**src/rtl/alu_operand_stage_if.sv**
```systemverilog
`default_nettype none
// ============================================================================
// Module      : alu_operand_stage_if
// Description : Issue handshake and ALU operand/result bundle.
// Revision    : 1.0 - initial release
// ============================================================================
interface alu_operand_stage_if;
  logic [15:0] instr;
  logic        instr_valid;
  logic        instr_ready;
  logic        stall;
  logic [15:0] ina;
  logic [15:0] inb;
  logic [3:0]  cmd;
  logic        alu_valid;
  logic [15:0] alu_out;

  // The environment side: instruction source, stall source and the ALU itself.
  modport master (
    output instr, instr_valid, stall, alu_out,
    input  instr_ready, ina, inb, cmd, alu_valid
  );

  modport slave (
    input  instr, instr_valid, stall, alu_out,
    output instr_ready, ina, inb, cmd, alu_valid
  );
endinterface
`default_nettype wire

```
**src/rtl/alu_operand_stage.sv**
```systemverilog
`default_nettype none
// ============================================================================
// Module      : alu_operand_stage
// Description : Issue/writeback stage around a 16-bit ALU with result forwarding.
// Revision    : 1.0 - initial release
// ============================================================================
module alu_operand_stage #(
  parameter int NREG = 8,
  parameter int IMMW = 5
) (
  input  wire logic                      clk,
  input  wire logic                      rst,
  alu_operand_stage_if.slave             bus,
  input  wire logic [$clog2(NREG)-1:0]   dbg_addr,
  output logic      [15:0]               dbg_data
);

  localparam int AW = $clog2(NREG);

  localparam logic [0:0] S_EMPTY = 1'b0;
  localparam logic [0:0] S_BUSY  = 1'b1;

  logic [0:0]    r_state;
  logic [0:0]    w_state_nxt;
  logic          w_busy;
  logic          w_accept;
  logic          w_wb;
  logic          w_fwd_en;

  logic [AW-1:0] w_rs;
  logic [AW-1:0] w_rt;
  logic [AW-1:0] w_rd;
  logic [AW-1:0] r_rd_q;

  logic [15:0]   w_imm;
  logic [15:0]   w_op_a;
  logic [15:0]   w_op_b;
  logic [15:0]   r_ina;
  logic [15:0]   r_inb;
  logic [3:0]    r_cmd;

  logic [15:0]   w_rf [NREG];

  // --------------------------------------------------------------------------
  // Control FSM
  // --------------------------------------------------------------------------
  always_ff @(posedge clk) begin
    if (rst) begin
      r_state <= S_EMPTY;
    end else begin
      r_state <= w_state_nxt;
    end
  end

  always_comb begin
    w_state_nxt = r_state;
    if (!bus.stall) begin
      w_state_nxt = w_accept ? S_BUSY : S_EMPTY;
    end
  end

  always_comb begin
    bus.instr_ready = ~rst & ~bus.stall;
    w_busy          = (r_state == S_BUSY);
    bus.alu_valid   = w_busy;
  end

  assign w_accept = bus.instr_valid & bus.instr_ready;
  assign w_wb     = w_busy & ~bus.stall & ~rst;
  // Forwarding is only meaningful when the in-flight result retires this cycle.
  assign w_fwd_en = w_busy & ~bus.stall & (r_rd_q != '0);

  // --------------------------------------------------------------------------
  // Instruction decode
  // --------------------------------------------------------------------------
  assign w_rd  = bus.instr[9 +: AW];
  assign w_rs  = bus.instr[6 +: AW];
  assign w_rt  = bus.instr[0 +: AW];
  assign w_imm = {{(16-IMMW){1'b0}}, bus.instr[IMMW-1:0]};

  // --------------------------------------------------------------------------
  // Register file; r0 is a hard zero and never stores anything.
  // --------------------------------------------------------------------------
  generate
    for (genvar gi = 0; gi < NREG; gi++) begin : g_rf
      if (gi == 0) begin : g_zero
        assign w_rf[gi] = 16'h0000;
      end else begin : g_reg
        logic [15:0] r_q;
        always_ff @(posedge clk) begin
          if (rst) begin
            r_q <= 16'h0000;
          end else if (w_wb && (r_rd_q == AW'(gi))) begin
            r_q <= bus.alu_out;
          end
        end
        assign w_rf[gi] = r_q;
      end
    end
  endgenerate

  assign dbg_data = w_rf[dbg_addr];

  // --------------------------------------------------------------------------
  // Operand select with forwarding (also gives write-first read behaviour)
  // --------------------------------------------------------------------------
  always_comb begin
    w_op_a = w_rf[w_rs];
    if (w_fwd_en && (w_rs == r_rd_q)) begin
      w_op_a = bus.alu_out;
    end
  end

  always_comb begin
    w_op_b = w_rf[w_rt];
    if (w_fwd_en && (w_rt == r_rd_q)) begin
      w_op_b = bus.alu_out;
    end
    if (bus.instr[5]) begin
      w_op_b = w_imm;
    end
  end

  // --------------------------------------------------------------------------
  // ALU input registers
  // --------------------------------------------------------------------------
  always_ff @(posedge clk) begin
    if (rst) begin
      r_ina  <= 16'h0000;
      r_inb  <= 16'h0000;
      r_cmd  <= 4'h0;
      r_rd_q <= '0;
    end else if (w_accept) begin
      r_ina  <= w_op_a;
      r_inb  <= w_op_b;
      r_cmd  <= bus.instr[15:12];
      r_rd_q <= w_rd;
    end
  end

  assign bus.ina = r_ina;
  assign bus.inb = r_inb;
  assign bus.cmd = r_cmd;

endmodule
`default_nettype wire
```
**src/flat_wrapper.sv**
```systemverilog
// flat-port wrapper written by rule: the top's interface ports become plain ports
module alu_operand_stage_flat 
#(
  parameter int NREG = 8,
  parameter int IMMW = 5
)
  (clk, rst, dbg_addr, dbg_data, bus_instr, bus_instr_valid, bus_stall, bus_alu_out, bus_instr_ready, bus_ina, bus_inb, bus_cmd, bus_alu_valid);
  alu_operand_stage_if bus_i ();
  input  wire logic clk;
  input  wire logic rst;
  input  wire logic [$clog2(NREG)-1:0] dbg_addr;
  output logic      [15:0] dbg_data;
  input wire logic [$bits(bus_i.instr)-1:0] bus_instr;
  input wire logic [$bits(bus_i.instr_valid)-1:0] bus_instr_valid;
  input wire logic [$bits(bus_i.stall)-1:0] bus_stall;
  input wire logic [$bits(bus_i.alu_out)-1:0] bus_alu_out;
  output wire logic [$bits(bus_i.instr_ready)-1:0] bus_instr_ready;
  output wire logic [$bits(bus_i.ina)-1:0] bus_ina;
  output wire logic [$bits(bus_i.inb)-1:0] bus_inb;
  output wire logic [$bits(bus_i.cmd)-1:0] bus_cmd;
  output wire logic [$bits(bus_i.alu_valid)-1:0] bus_alu_valid;
  assign bus_i.instr = bus_instr;
  assign bus_i.instr_valid = bus_instr_valid;
  assign bus_i.stall = bus_stall;
  assign bus_i.alu_out = bus_alu_out;
  assign bus_instr_ready = bus_i.instr_ready;
  assign bus_ina = bus_i.ina;
  assign bus_inb = bus_i.inb;
  assign bus_cmd = bus_i.cmd;
  assign bus_alu_valid = bus_i.alu_valid;
  alu_operand_stage #(.NREG(NREG), .IMMW(IMMW)) u_core (.clk(clk), .rst(rst), .bus(bus_i), .dbg_addr(dbg_addr), .dbg_data(dbg_data));
endmodule
```
**config.mk**
```make
export PLATFORM = asap7
export DESIGN_NAME = alu_operand_stage_flat
export DESIGN_NICKNAME = d
export VERILOG_FILES = /design/src/rtl/alu_operand_stage_if.sv /design/src/rtl/alu_operand_stage.sv /design/src/flat_wrapper.sv
export SDC_FILE = /design/constraint.sdc
export NUM_CORES = 1
export LEC_CHECK = 0
export ABC_AREA = 1
export ABC_CLOCK_PERIOD_IN_PS = 470
export BUFFER_PORTS_ARGS = -buffer_cell BUFx2_ASAP7_75t_R
export CORE_MARGIN = 2
export CORE_UTILIZATION = 40
export CORNER = WC
export DETAILED_ROUTE_END_ITERATION = 7
export SLEW_MARGIN = 25
export SYNTH_ARGS = -nofsm -noshare
export SYNTH_HDL_FRONTEND = slang
export SYNTH_SLANG_ARGS = --single-unit
```
**constraint.sdc**
```tcl
# times in ps, capacitances in fF
create_clock -name clk -period 470 [get_ports clk]
set_clock_uncertainty 15 [all_clocks]
set_input_delay 23.5 -clock clk [delete_from_list [all_inputs] [get_ports clk]]
set_output_delay 23.5 -clock clk [all_outputs]
set_load 1 [all_outputs]
```
* Yosys cells after proc, flatten, opt, wreduce, memory -nomap -nowiden
Index checks and enable logic that the tools add are counted.
** Storage, ports and cells
- Register bits :: 152
- Input port bits :: 39
- Output and inout bits :: 54
- Word-level logic and storage cells :: 57
** Operators by class
- Order comparisons :: 3
- Equal/unequal tests :: 9
- Muxes and demuxes :: 13
- Bitwise logic cells :: 10
- Reductions and logical operators :: 10
** Operator list (count)
- binary-select mux 16 bit (select 3 bit) :: 3
- two-way mux 16 bit :: 9
- equality test 3 bit (second input constant) :: 4
- greater-or-equal comparator 4 bit (second input constant) :: 3
- NOT 3 -> 4 bit :: 3
- logical AND 1 bit :: 9
- equality test 3 x 2 -> 1 bit (second input constant) :: 2
- equality test 3 bit :: 2
- AND 1 bit :: 5
- equality test 3 x 1 -> 1 bit (second input constant) :: 1
- nonzero test 3 bit :: 1
- NOT 1 bit :: 2
- two-way mux 1 bit :: 1

* Depth between registers and ports, before layout
Gate-level depths: netlist of run 1.
- Depth in word-level cells :: 6
- Depth in mapped cells :: 10
- Gate-level depth less buffers :: 8

* Least setup slack after synthesis of run 1
No wires, ideal clock.
- Path type :: reg-to-reg
- From :: reg u_core.r_rd_q[2]
- To :: reg u_core.g_rf[5].g_reg.r_q[13]
- Setup time :: 27.6 ps
- Data arrival time :: 375.6 ps
- Data required time :: 427.4 ps
- Path slack :: 51.8 ps
- Stages on the path, launching flop included :: 8
- Buffers on the path :: 2
- Clock period less this slack :: 418.2 ps
- Cells stage by stage :: DFFHQNx1 INVx1 AND3x1 NAND2x1 BUFx2 NAND2x1 OA211x2 BUFx2
** Between the ends
- Word-level cells in the longest chain between the ends :: 2
** Ends and longest elaborated chain
- start: declaration :: RTL line alu_operand_stage.sv:33 : logic [AW-1:0] r_rd_q;
- start signal: assignment :: RTL line alu_operand_stage.sv:137 : r_rd_q <= w_rd;
- equality test 3 bit :: RTL line alu_operand_stage.sv:93 : end else if (w_wb && (r_rd_q == AW'(gi))) begin
- logical AND 1 bit :: RTL line alu_operand_stage.sv:93
- end signal: assignment :: RTL line alu_operand_stage.sv:94 : r_q <= bus.alu_out;
- end: declaration :: RTL line alu_operand_stage.sv:89 : logic [15:0] r_q;
No other way between the ends.
A chain may end at the register's enable or synchronous reset.

* Worst setup path in the final report of run 1
- From :: reg u_core.g_rf[4].g_reg.r_q[5]
- To :: out dbg_data[5]
** Between the ends
- Word-level cells in the longest chain between the ends :: 3
** Ends and longest elaborated chain
- start: declaration :: RTL line alu_operand_stage.sv:89
- start signal: assignment :: RTL line alu_operand_stage.sv:94
- binary-select mux 16 bit (select 3 bit) :: RTL line alu_operand_stage.sv:102 : assign dbg_data = w_rf[dbg_addr];
- two-way mux 16 bit (not written as such) (2 in a row) :: RTL line alu_operand_stage.sv:102
- end: declaration :: RTL line flat_wrapper.sv:12 : output logic [15:0] dbg_data;
No other way between the ends. The select of a mux whose other input is x is not followed.

==> impl_metrics.env, run 1 <==
export IMPL_setup_viol=0
export IMPL_critical_path_max_fanout=4
export IMPL_diodes=0
export IMPL_synth_top_area_share=0.283
export IMPL_crit_buf_inv=1
export IMPL_postSynthCellCount=1359
export IMPL_post_dp_hpwl_um=3090
export IMPL_hp_class="in2reg"
export IMPL_portBuffers=92
export IMPL_synth_area_leaders="DFFHQNx1 (28%), AO21x1 (12%), NAND2x1 (12%)"
export IMPL_r2r_cells=7
export IMPL_finalHoldViolations=0
export IMPL_grt_ovfl_total=0
export IMPL_num_io_pins=93
export IMPL_arrival_ps=420
export IMPL_yosysMostFrequentCell="AO21x1"
export IMPL_power_density_nw_per_um2=4670
export IMPL_slew_violations=0
export IMPL_area_growth_synth_to_final_pct=8.91
export IMPL_grt_pass1_vias=10749
export IMPL_avgRoutedWirePerCell_um=2.82
export IMPL_clkLatencyLatePin_ps=130
export IMPL_syn_nets=1398
export IMPL_maxCapViolations=0
export IMPL_gp_congestion=0.585
export IMPL_fin_area_um2=170
export IMPL_hp_start="bus_instr[2]"
export IMPL_synth_area_um2=156
export IMPL_min_to="u_core.bus.inb[15]"
export IMPL_cp_slowest_stage_delay_ps=98
export IMPL_p_leak_nw=2220
export IMPL_start_util=0.408
export IMPL_synth_common_cells="AO21x1 (214), NAND2x1 (206), BUFx2 (205), DFFHQNx1 (152), OA211x2 (112)"
export IMPL_syn_area_per_cell_um2=0.115
export IMPL_r2r_setup_slack_ps=15
export IMPL_worstPathCellList="AO21x1, AO21x1, OA21x2, NOR2x1, AO21x1, BUFx3"
export IMPL_cp_data_required_time_ps=432
export IMPL_min_period_ps=459
export IMPL_critPathTopFamily="compound AO/OA/AOI/OAI gates"
export IMPL_reg2reg_from="u_core.r_rd_q[1]"
export IMPL_detail_route_iter0_violations=268
export IMPL_worstReg2RegEnd="u_core.bus.inb[13]"
export IMPL_synth_top_area_cell="DFFHQNx1"
export IMPL_die_y_um=23.8
export IMPL_clock_root_buffer="BUFx4"
export IMPL_min_path_cells=6
export IMPL_die_area_um2=565
export IMPL_fin_nets=1450
export IMPL_crit_type="reg2out"
export IMPL_ys_flop_type="DFFHQNx1"
export IMPL_placed_cell_area_um2=155
export IMPL_clock_sinks=152
export IMPL_drive_above_1_share=0.339
export IMPL_cts_tree="done"
export IMPL_relSlewSlack=0.346
export IMPL_critPathCaptureType="primary output"
export IMPL_ys_ff_latch=152
export IMPL_clk_pin_slew_ps=28
export IMPL_async_flop_share=0
export IMPL_cts_buffers_inserted=17
export IMPL_die_width_um=23.8
export IMPL_max_freq_mhz=2180
export IMPL_fp_row_count=72
export IMPL_routed_via_density=7.87
export IMPL_clock_path_buffers=2
export IMPL_yosysUniqueCellTypes=30
export IMPL_grt_start_max_net_pins=67
export IMPL_worst_pin_slew_ps=209
export IMPL_htreeDepth=4
export IMPL_final_util=0.445
export IMPL_tns_ps=0
export IMPL_grt_pass1_wl_um=6510
export IMPL_firstDrtPassIters=4
export IMPL_wl_um=4420
export IMPL_grtUsageTotal=0.0928
export IMPL_outcome="completed"
export IMPL_path_common_cell="AO21x1"
export IMPL_vias=12346
export IMPL_seq_area_frac_synth=0.283
export IMPL_route_detailed_drc=0
export IMPL_min_period_over_period=0.976
export IMPL_synth_warnings=1
export IMPL_worst_path_max_delay_cell="DFFHQNx1"
export IMPL_ir_worst_vdd_uv=2110
export IMPL_rsz0062_at_grt="true"
export IMPL_core_um2=383
export IMPL_startpoint_type="flip-flop"
export IMPL_ant_nets=0
-- how the worst max path moves through the flow --
stage                                   endpoint  depth (start not counted)                         from
floorplan           u_core.g_rf[5].g_reg.r_q[13]                          7             u_core.r_rd_q[2]
global placement              u_core.bus.inb[13]                          7             u_core.r_rd_q[1]
detailed placement            u_core.bus.inb[13]                          7             u_core.r_rd_q[1]
CTS                                  dbg_data[5]                          6  u_core.g_rf[4].g_reg.r_q[5]
global route                         dbg_data[5]                          6  u_core.g_rf[4].g_reg.r_q[5]
finish                               dbg_data[5]                          6  u_core.g_rf[4].g_reg.r_q[5]
-- power by group --
part | switching, mW | internal [mW]
sequential | 0.00254 | 0.306
combinational | 0.0747 | 0.0545
clock | 0.138 | 0.217
total | 0.216 | 0.578
-- layer usage --
metal,vias to the layer above,part of all wire,global-route usage,wire length [µm]
M6,0,0,0,0
M3,799,0.47,0.182,2080
M2,6810,0.40,0.227,1780
M5,0,0.025,0.0190,112
M1,4641,-,-,-
M7,-,0,0,0
M4,96,0.10,0.0226,447
-- per-stage QoR --
step | setup slack [ps] | std cells | hold slack (ps) | total power [mW]
2_1_floorplan | 51.8 | 1359 | 21.2 | 0.412
3_3_place_gp | 42.9 | 1421 | 47.5 | 0.438
3_5_place_dp | 36.8 | 1421 | 47.6 | 0.439
4_1_cts | 3.65 | 1557 | 0.0241 | 0.796
5_1_grt | -1.04 | 1568 | 4.09 | 0.814
6_report | 11.3 | 1568 | 8.47 | 0.796
-- logic make-up after synthesis --
logic type | synth area share
AOI/OAI and AO/OA | 0.385
xor gates and xnor gates | 0.00820
buffers and inverters | 0.143
and+or+nand+nor | 0.180
DFF | 0.283
-- worst register-to-register path: stages (launching register included) --
cell and delay (ps):
DFFHQNx1 129, NAND2x2 28, OAI21x1 37, INVx4 24
NAND3x2 87, OAI21x1 65, NAND2x1 37, AOI21x1 18
-- layout by cell type, fill, tap and decap left out, drive strengths merged --
cell type,instances
AND2,14
AND3,15
AO21,214
AO221,2
AO32,18
AOI21,111
AOI211,12
AOI221,6
BUF,284
CKINVDC,3
DFFHQN,152
INV,108
NAND2,207
NAND3,3
NOR2,37
NOR3,11
OA21,36
OA211,112
OAI21,53
OR2,5
OR3,13
XNOR2,4
XOR2,4
-- timing repair --
action                                  CTS  global route
endpoints found under the setup margin    0             3
resized for setup                         0             1
setup buffers                             0             7
hold buffers                            104             4
hold endpoints to repair                152            23
-- final cells by class --
cell class / count / area [µm²]
clock buffer: 24 / 5.79
clock inverter: 8 / 1.56
fill: 1988 / 213
inverter: 103 / 4.74
multi-input combinational: 877 / 89.8
sequential: 152 / 44.3
tap: 144 / 4.20
timing repair buffer: 260 / 20.0
-- registers in the layout, summed over array words and instances, names as in the netlist --
name	cells
u_core.bus.cmd	4
u_core.r_rd_q	3
u_core.bus.alu_valid	1
u_core.g_rf.g_reg.r_q	112
u_core.bus.ina	16
u_core.bus.inb	16
No activity file was read; power rests on OpenSTA's default activity.
==> inputs of run 2 (changes only) <==
--- a/config.mk
+++ b/config.mk
@@ -5,7 +5,6 @@
 export SDC_FILE = /design/constraint.sdc
 export NUM_CORES = 1
 export LEC_CHECK = 0
-export ABC_AREA = 1
 export ABC_CLOCK_PERIOD_IN_PS = 470
 export BUFFER_PORTS_ARGS = -buffer_cell BUFx2_ASAP7_75t_R
 export CORE_MARGIN = 2
@@ -16,3 +15,4 @@
 export SYNTH_ARGS = -nofsm -noshare
 export SYNTH_HDL_FRONTEND = slang
 export SYNTH_SLANG_ARGS = --single-unit
+export TNS_END_PERCENT = 5
==> run 2 against run 1 <==
Compared with the run above: design area shrank 6.6%; maximum frequency shrank 0.24%; count of clock-buffer cells in the layout grew 3; via count shrank 3.4%; sequential share of layout area grew 1.8 points; first-iteration DRC count grew 45%; non-clock buffer count shrank 28; clock power shrank 15%; register-to-register slack lost 5 ps; routed wire length shrank 2.1%; synthesized area shrank 4.2%; sequential power is essentially flat; critical endpoint is now u_core.bus.ina[7].
==> impl_metrics.env, run 2 <==
export IMPL_synth_top_area_cell="DFFHQNx1"
export IMPL_p_seq_frac=0.422
export IMPL_cts_resized=0
export IMPL_clk_pin_slew_ps=26
export IMPL_routed_via_density=8.12
export IMPL_power_mw=0.739
export IMPL_power_density_nw_per_um2=4650
export IMPL_grtUsageTotal=0.0937
export IMPL_syn_area_per_cell_um2=0.117
export IMPL_fp_row_count=71
export IMPL_synth_top_area_share=0.296
export IMPL_min_period_ps=460
export IMPL_ys_flop_type="DFFHQNx1"
export IMPL_relSlewSlack=0.359
export IMPL_worstPathCellList="XNOR2x2, OR3x1, NOR2x1, AND2x2, AO221x1, BUFx2"
export IMPL_async_flop_share=0
export IMPL_min_path_cells=4
export IMPL_synth_compound_area_frac=0.325
export IMPL_min_period_over_period=0.978
export IMPL_final_util=0.431
export IMPL_layout_commonest_cell="BUFx2"
export IMPL_crit_buf_inv=1
export IMPL_synth_xor_area_frac=0.00662
export IMPL_cts_buffers_inserted=17
export IMPL_startpoint_type="flip-flop"
export IMPL_diodes=0
export IMPL_die_width_um=23.4
export IMPL_slew_violations=0
export IMPL_portBuffers=92
export IMPL_drive_above_1_share=0.417
export IMPL_critPathCaptureType="flip-flop"
export IMPL_die_y_um=23.4
export IMPL_tns_ps=0
export IMPL_core_um2=370
export IMPL_synth_comb_area_leader="compound AO/OA/AOI/OAI gates"
export IMPL_route_detailed_drc=0
export IMPL_r2r_cells=6
export IMPL_critPathTopFamily="simple AND/OR/NAND/NOR gates"
export IMPL_synth_common_cells="NAND2x1 (194), OA211x2 (160), DFFHQNx1 (152), INVx1 (138), BUFx3 (107)"
export IMPL_clock_path_buffers=2
export IMPL_grt_start_max_net_pins=45
export IMPL_grt_pass1_vias=9901
export IMPL_rsz0062_at_grt="false"
export IMPL_cp_slowest_stage_delay_ps=111
export IMPL_layout_common_cells="BUFx2 (202), NAND2x1 (194), OA211x2 (160)"
export IMPL_p_leak_nw=2080
export IMPL_clkLatencyLatePin_ps=128
export IMPL_power_frac_comb=0.166
export IMPL_synth_area_leaders="DFFHQNx1 (30%), OA211x2 (12%), NAND2x1 (11%)"
export IMPL_outcome="completed"
export IMPL_ys_ff_latch=152
export IMPL_yosysUniqueCellTypes=32
export IMPL_cp_data_required_time_ps=561
export IMPL_p_int_mw=0.552
export IMPL_detail_route_iter0_violations=389
export IMPL_die_area_um2=546
export IMPL_htreeDepth=4
export IMPL_yosysMostFrequentCell="NAND2x1"
export IMPL_min_to="u_core.bus.inb[5]"
export IMPL_clock_sinks=152
export IMPL_pwr_share_clk=0.412
export IMPL_power_switching_mw=0.185
export IMPL_arrival_ps=551
export IMPL_grt_ovfl_total=0
export IMPL_ant_nets=0
export IMPL_firstDrtPassIters=4
export IMPL_postSynthCellCount=1285
export IMPL_syn_nets=1324
export IMPL_regMostFlops="u_core.g_rf.g_reg.r_q"
export IMPL_synth_area_um2=150
export IMPL_synth_warnings=1
export IMPL_cts_tree="done"
export IMPL_area_growth_synth_to_final_pct=6.17
export IMPL_setup_viol=0
export IMPL_clock_root_buffer="BUFx4"
export IMPL_gp_congestion=0.611
export IMPL_crit_type="reg2reg"
export IMPL_largest_register_ffs=112
export IMPL_worst_path_max_delay_cell="DFFHQNx1"
export IMPL_worstReg2RegEnd="u_core.bus.ina[7]"
export IMPL_synth_adder_area_share=0
export IMPL_reg2reg_from="u_core.r_rd_q[2]"
export IMPL_finalHoldViolations=0
export IMPL_num_io_pins=93
export IMPL_start_util=0.406
export IMPL_wl_um=4320
export IMPL_synth_simple_gate_area_frac=0.208
export IMPL_post_dp_hpwl_um=3030
export IMPL_maxCapViolations=0
export IMPL_critical_path_max_fanout=13
export IMPL_avgRoutedWirePerCell_um=2.94
export IMPL_worst_pin_slew_ps=205
export IMPL_max_freq_mhz=2180
export IMPL_r2r_setup_slack_ps=10
export IMPL_ir_worst_vdd_uv=1800
export IMPL_setup_slack_ps=10.2
export IMPL_grt_pass1_wl_um=6220
export IMPL_hp_start="bus_alu_out[5]"
export IMPL_sw_frac_of_total=0.250
export IMPL_hp_class="in2reg"
export IMPL_vias=11922
export IMPL_seq_area_frac_synth=0.296
export IMPL_place_ws_ps=37.4
export IMPL_fin_nets=1355
## run 2: how the worst max path moves through the flow
| stage | start | to | slack (ps) | cells after the start |
|---|---|---|---|---|
| after global routing | u_core.g_rf[2].g_reg.r_q[15] | dbg_data[15] | 0.4 | 5 |
| after floorplan | u_core.r_rd_q[2] | u_core.g_rf[2].g_reg.r_q[11] | 40 | 7 |
| final | u_core.r_rd_q[2] | u_core.bus.ina[7] | 10 | 6 |
| after CTS | u_core.g_rf[2].g_reg.r_q[11] | dbg_data[11] | 6 | 5 |
| after global placement | u_core.r_rd_q[1] | u_core.bus.inb[5] | 37 | 6 |
| after detailed placement | u_core.r_rd_q[2] | u_core.g_rf[1].g_reg.r_q[1] | 37 | 6 |
## run 2: final cells by class
cell class                      count  area, µm²
Clock buffer                       27       5.39
Clock inverter                      3      0.219
Fill cell                        1885        210
Inverter                          139       6.12
Multi-Input combinational cell    774       81.0
Sequential cell                   152       44.3
Tap cell                          142       4.14
Timing Repair Buffer              232       17.9
## run 2: metrics by stage
stage	area, µm²	instances	hold slack (ps)
CTS	159	1466	2.53
global placement	147	1349	51.0
detailed placement	147	1349	49.9
finish	159	1469	8.43
global route	159	1469	0.637
floorplan	150	1285	21.2
## run 2: cell families after synthesis
kind of cell           after synthesis
AO/OA/AOI/OAI                      417
buffers and inverters              359
AND/OR/NAND/NOR                    351
flip-flops                         152
XOR/XNOR                             6
## run 2: worst min-delay path: stages
cell and delay (ps):
BUFx2 23, BUFx2 31, BUFx2 48, AO221x1 45
## run 2: what timing repair did
action	4_1_cts	5_1_grt
setup buffers	0	2
setup endpoints to repair	0	6
hold endpoints to repair	152	1
hold buffers	87	1
## run 2: metal layers
layer	wire length [µm]	part of all wire	vias to the layer above	global-route usage
M4	568	0.13	77	0.0285
M3	2020	0.47	878	0.183
M7	0	0	-	0
M1	-	-	4397	-
M5	94	0.022	4	0.0183
M6	2	0.00046	0	0
M2	1640	0.38	6566	0.225
## run 2: power groups by stage
stage	Combinational [mW]	Clock, mW	Sequential (mW)
after floorplan	0.0828	0	0.322
after global placement	0.111	0	0.323
after detailed placement	0.111	0	0.323
after CTS	0.122	0.306	0.312
after global routing	0.128	0.317	0.312
final	0.123	0.304	0.312
==> inputs of run 3 (changes only) <==
--- a/config.mk
+++ b/config.mk
@@ -8,9 +8,10 @@
 export ABC_CLOCK_PERIOD_IN_PS = 470
 export BUFFER_PORTS_ARGS = -buffer_cell BUFx2_ASAP7_75t_R
 export CORE_MARGIN = 2
-export CORE_UTILIZATION = 40
+export CORE_UTILIZATION = 60
 export CORNER = WC
 export DETAILED_ROUTE_END_ITERATION = 7
+export PLACE_DENSITY = 0.9
 export SLEW_MARGIN = 25
 export SYNTH_ARGS = -nofsm -noshare
 export SYNTH_HDL_FRONTEND = slang
==> run 3 against run 2 <==
Compared with the run above: sequential power about the same; non-clock buffer count decreased by 2; utilization increased by 22 points; register-to-register slack about the same; hold slack got worse by 5.7 ps; global-route usage increased by 2.8 points; count of clock-buffer cells in the layout unchanged; die area decreased by 28%; flip-flop and latch count unchanged; via count increased by 4.8%; critical endpoint unchanged; largest cell class unchanged.
==> impl_metrics.env, run 3 (same netlist as run 2, synthesis figures left out) <==
export IMPL_outcome="completed"
export IMPL_pwr_share_clk=0.412
export IMPL_start_util=0.620
export IMPL_clock_path_buffers=2
export IMPL_power_switching_mw=0.183
export IMPL_min_period_ps=459
export IMPL_avgRoutedWirePerCell_um=2.85
export IMPL_setup_viol=0
export IMPL_relSlewSlack=0.454
export IMPL_hold_ws_ps=2.71
export IMPL_ant_nets=0
export IMPL_portBuffers=92
export IMPL_m3_length_um=1960
export IMPL_p_leak_nw=2080
export IMPL_startpoint_type="flip-flop"
export IMPL_cp_data_required_time_ps=575
export IMPL_p_int_mw=0.554
export IMPL_vias=12499
export IMPL_cts_tree="done"
export IMPL_layout_commonest_cell="BUFx2"
export IMPL_worst_pin_slew_ps=175
export IMPL_drive_above_1_share=0.417
export IMPL_die_width_um=19.8
export IMPL_fillers=1063
export IMPL_power_density_nw_per_um2=4680
export IMPL_maxCapViolations=0
export IMPL_clock_sinks=152
export IMPL_r2r_cells=7
export IMPL_rsz0062_at_grt="false"
export IMPL_grt_pass1_vias=10541
export IMPL_slew_violations=0
export IMPL_reg2reg_from="u_core.r_rd_q[2]"
export IMPL_wl_m4_um=747
export IMPL_diodes=0
export IMPL_fp_row_count=57
export IMPL_grt_start_max_net_pins=47
export IMPL_crit_start="u_core.r_rd_q[2]"
export IMPL_max_freq_mhz=2180
export IMPL_critical_path_max_fanout=13
export IMPL_finalHoldViolations=0
export IMPL_ir_worst_vdd_uv=2280
export IMPL_wl_m2_um=1190
export IMPL_placed_cells=1320
export IMPL_area_growth_synth_to_final_pct=5.54
export IMPL_num_io_pins=93
export IMPL_r2r_setup_slack_ps=11
export IMPL_route_detailed_drc=0
export IMPL_hp_class="in2reg"
export IMPL_clkLatencyLatePin_ps=127
export IMPL_grt_pass1_wl_um=6010
export IMPL_largest_register_ffs=112
export IMPL_critPathCaptureType="flip-flop"
export IMPL_gp_congestion=0.648
export IMPL_wl_um=4100
export IMPL_grtUsageTotal=0.121
export IMPL_arrival_ps=564
export IMPL_worstReg2RegEnd="u_core.bus.ina[7]"
export IMPL_post_dp_hpwl_um=2730
export IMPL_die_y_um=19.8
export IMPL_firstDrtPassIters=7
export IMPL_p_seq_frac=0.422
export IMPL_routed_via_density=8.69
export IMPL_clock_root_buffer="BUFx4"
export IMPL_endpoint="u_core.bus.ina[7]"
export IMPL_tns_ps=0
export IMPL_sw_frac_of_total=0.248
export IMPL_crit_type="reg2reg"
export IMPL_regMostFlops="u_core.g_rf.g_reg.r_q"
export IMPL_fin_nets=1353
export IMPL_power_frac_comb=0.166
export IMPL_regArea_um2=44.3
export IMPL_grt_ovfl_total=0
export IMPL_min_period_over_period=0.976
export IMPL_fin_cells=1439
export IMPL_core_um2=242
export IMPL_layout_common_cells="BUFx2 (209), NAND2x1 (194), OA211x2 (160)"
export IMPL_clk_pin_slew_ps=24
export IMPL_detail_route_iter0_violations=494
export IMPL_cts_buffers_inserted=17
export IMPL_multi_input_area_um2=81.0
export IMPL_postCtsSetupRepairBufs=0
export IMPL_die_area_um2=392
export IMPL_htreeDepth=4
-- run 3: layer usage --
metal	track usage	share of wire	vias to the layer above
M7	0	0	-
M6	0	0.0012	0
M5	0.0394	0.047	6
M4	0.0447	0.18	187
M3	0.244	0.48	1376
M2	0.264	0.29	6536
M1	-	-	4394
-- run 3: area by class of cell --
| class | count | area share |
|---|---|---|
| clock buffers | 27 | 0.0344 |
| flip-flops and latches | 152 | 0.280 |
| inverters | 139 | 0.0387 |
| repair buffers | 230 | 0.112 |
| well taps | 114 | 0.0210 |
| clock inverters | 3 | 0.00138 |
| multi-input cells | 774 | 0.512 |
-- run 3: through the flow --
step	power (mW)	setup slack (ps)	cell area [µm²]	utilization
after floorplan	0.405	40.2	150	-
after global placement	0.430	41.6	146	0.604
after detailed placement	0.431	35.6	146	0.604
after CTS	0.733	11.4	158	0.653
after global routing	0.751	0.116	158	0.654
final	0.739	11.2	158	0.654
-- run 3: power by group through the flow --
stage	sequential (mW)	combinational, mW	clock, mW
3_5_place_dp	0.322	0.108	0
3_3_place_gp	0.322	0.107	0
2_1_floorplan	0.322	0.0828	0
4_1_cts	0.312	0.119	0.302
5_1_grt	0.312	0.126	0.313
6_report	0.312	0.122	0.305
-- run 3: worst min path at each step --
stage | slack [ps] | depth (start not counted) | from | end
after floorplan | 21 | 1 | bus_instr[11] | u_core.r_rd_q[2]
after global placement | 50 | 2 | bus_instr[11] | u_core.r_rd_q[2]
after detailed placement | 50 | 2 | bus_instr[11] | u_core.r_rd_q[2]
after CTS | 0.1 | 4 | bus_instr[7] | u_core.bus.ina[12]
after global routing | 0.08 | 4 | bus_alu_out[2] | u_core.bus.ina[2]
final | 3 | 4 | bus_alu_out[2] | u_core.bus.ina[2]
-- run 3: timing repair --
item / in CTS / in global routing
endpoints found under the hold margin: 152 / 3
setup endpoints to repair: 0 / 2
gates resized for setup: 0 / 1
hold buffers: 86 / 3
-- run 3: worst max-delay path: stages (launching register included) --
cell and delay [ps]:
DFFHQNx1 82, BUFx2 46, XNOR2x2 59, OR3x1 55
OA21x2 72, AND3x1 40, AO221x1 48, BUFx2 31
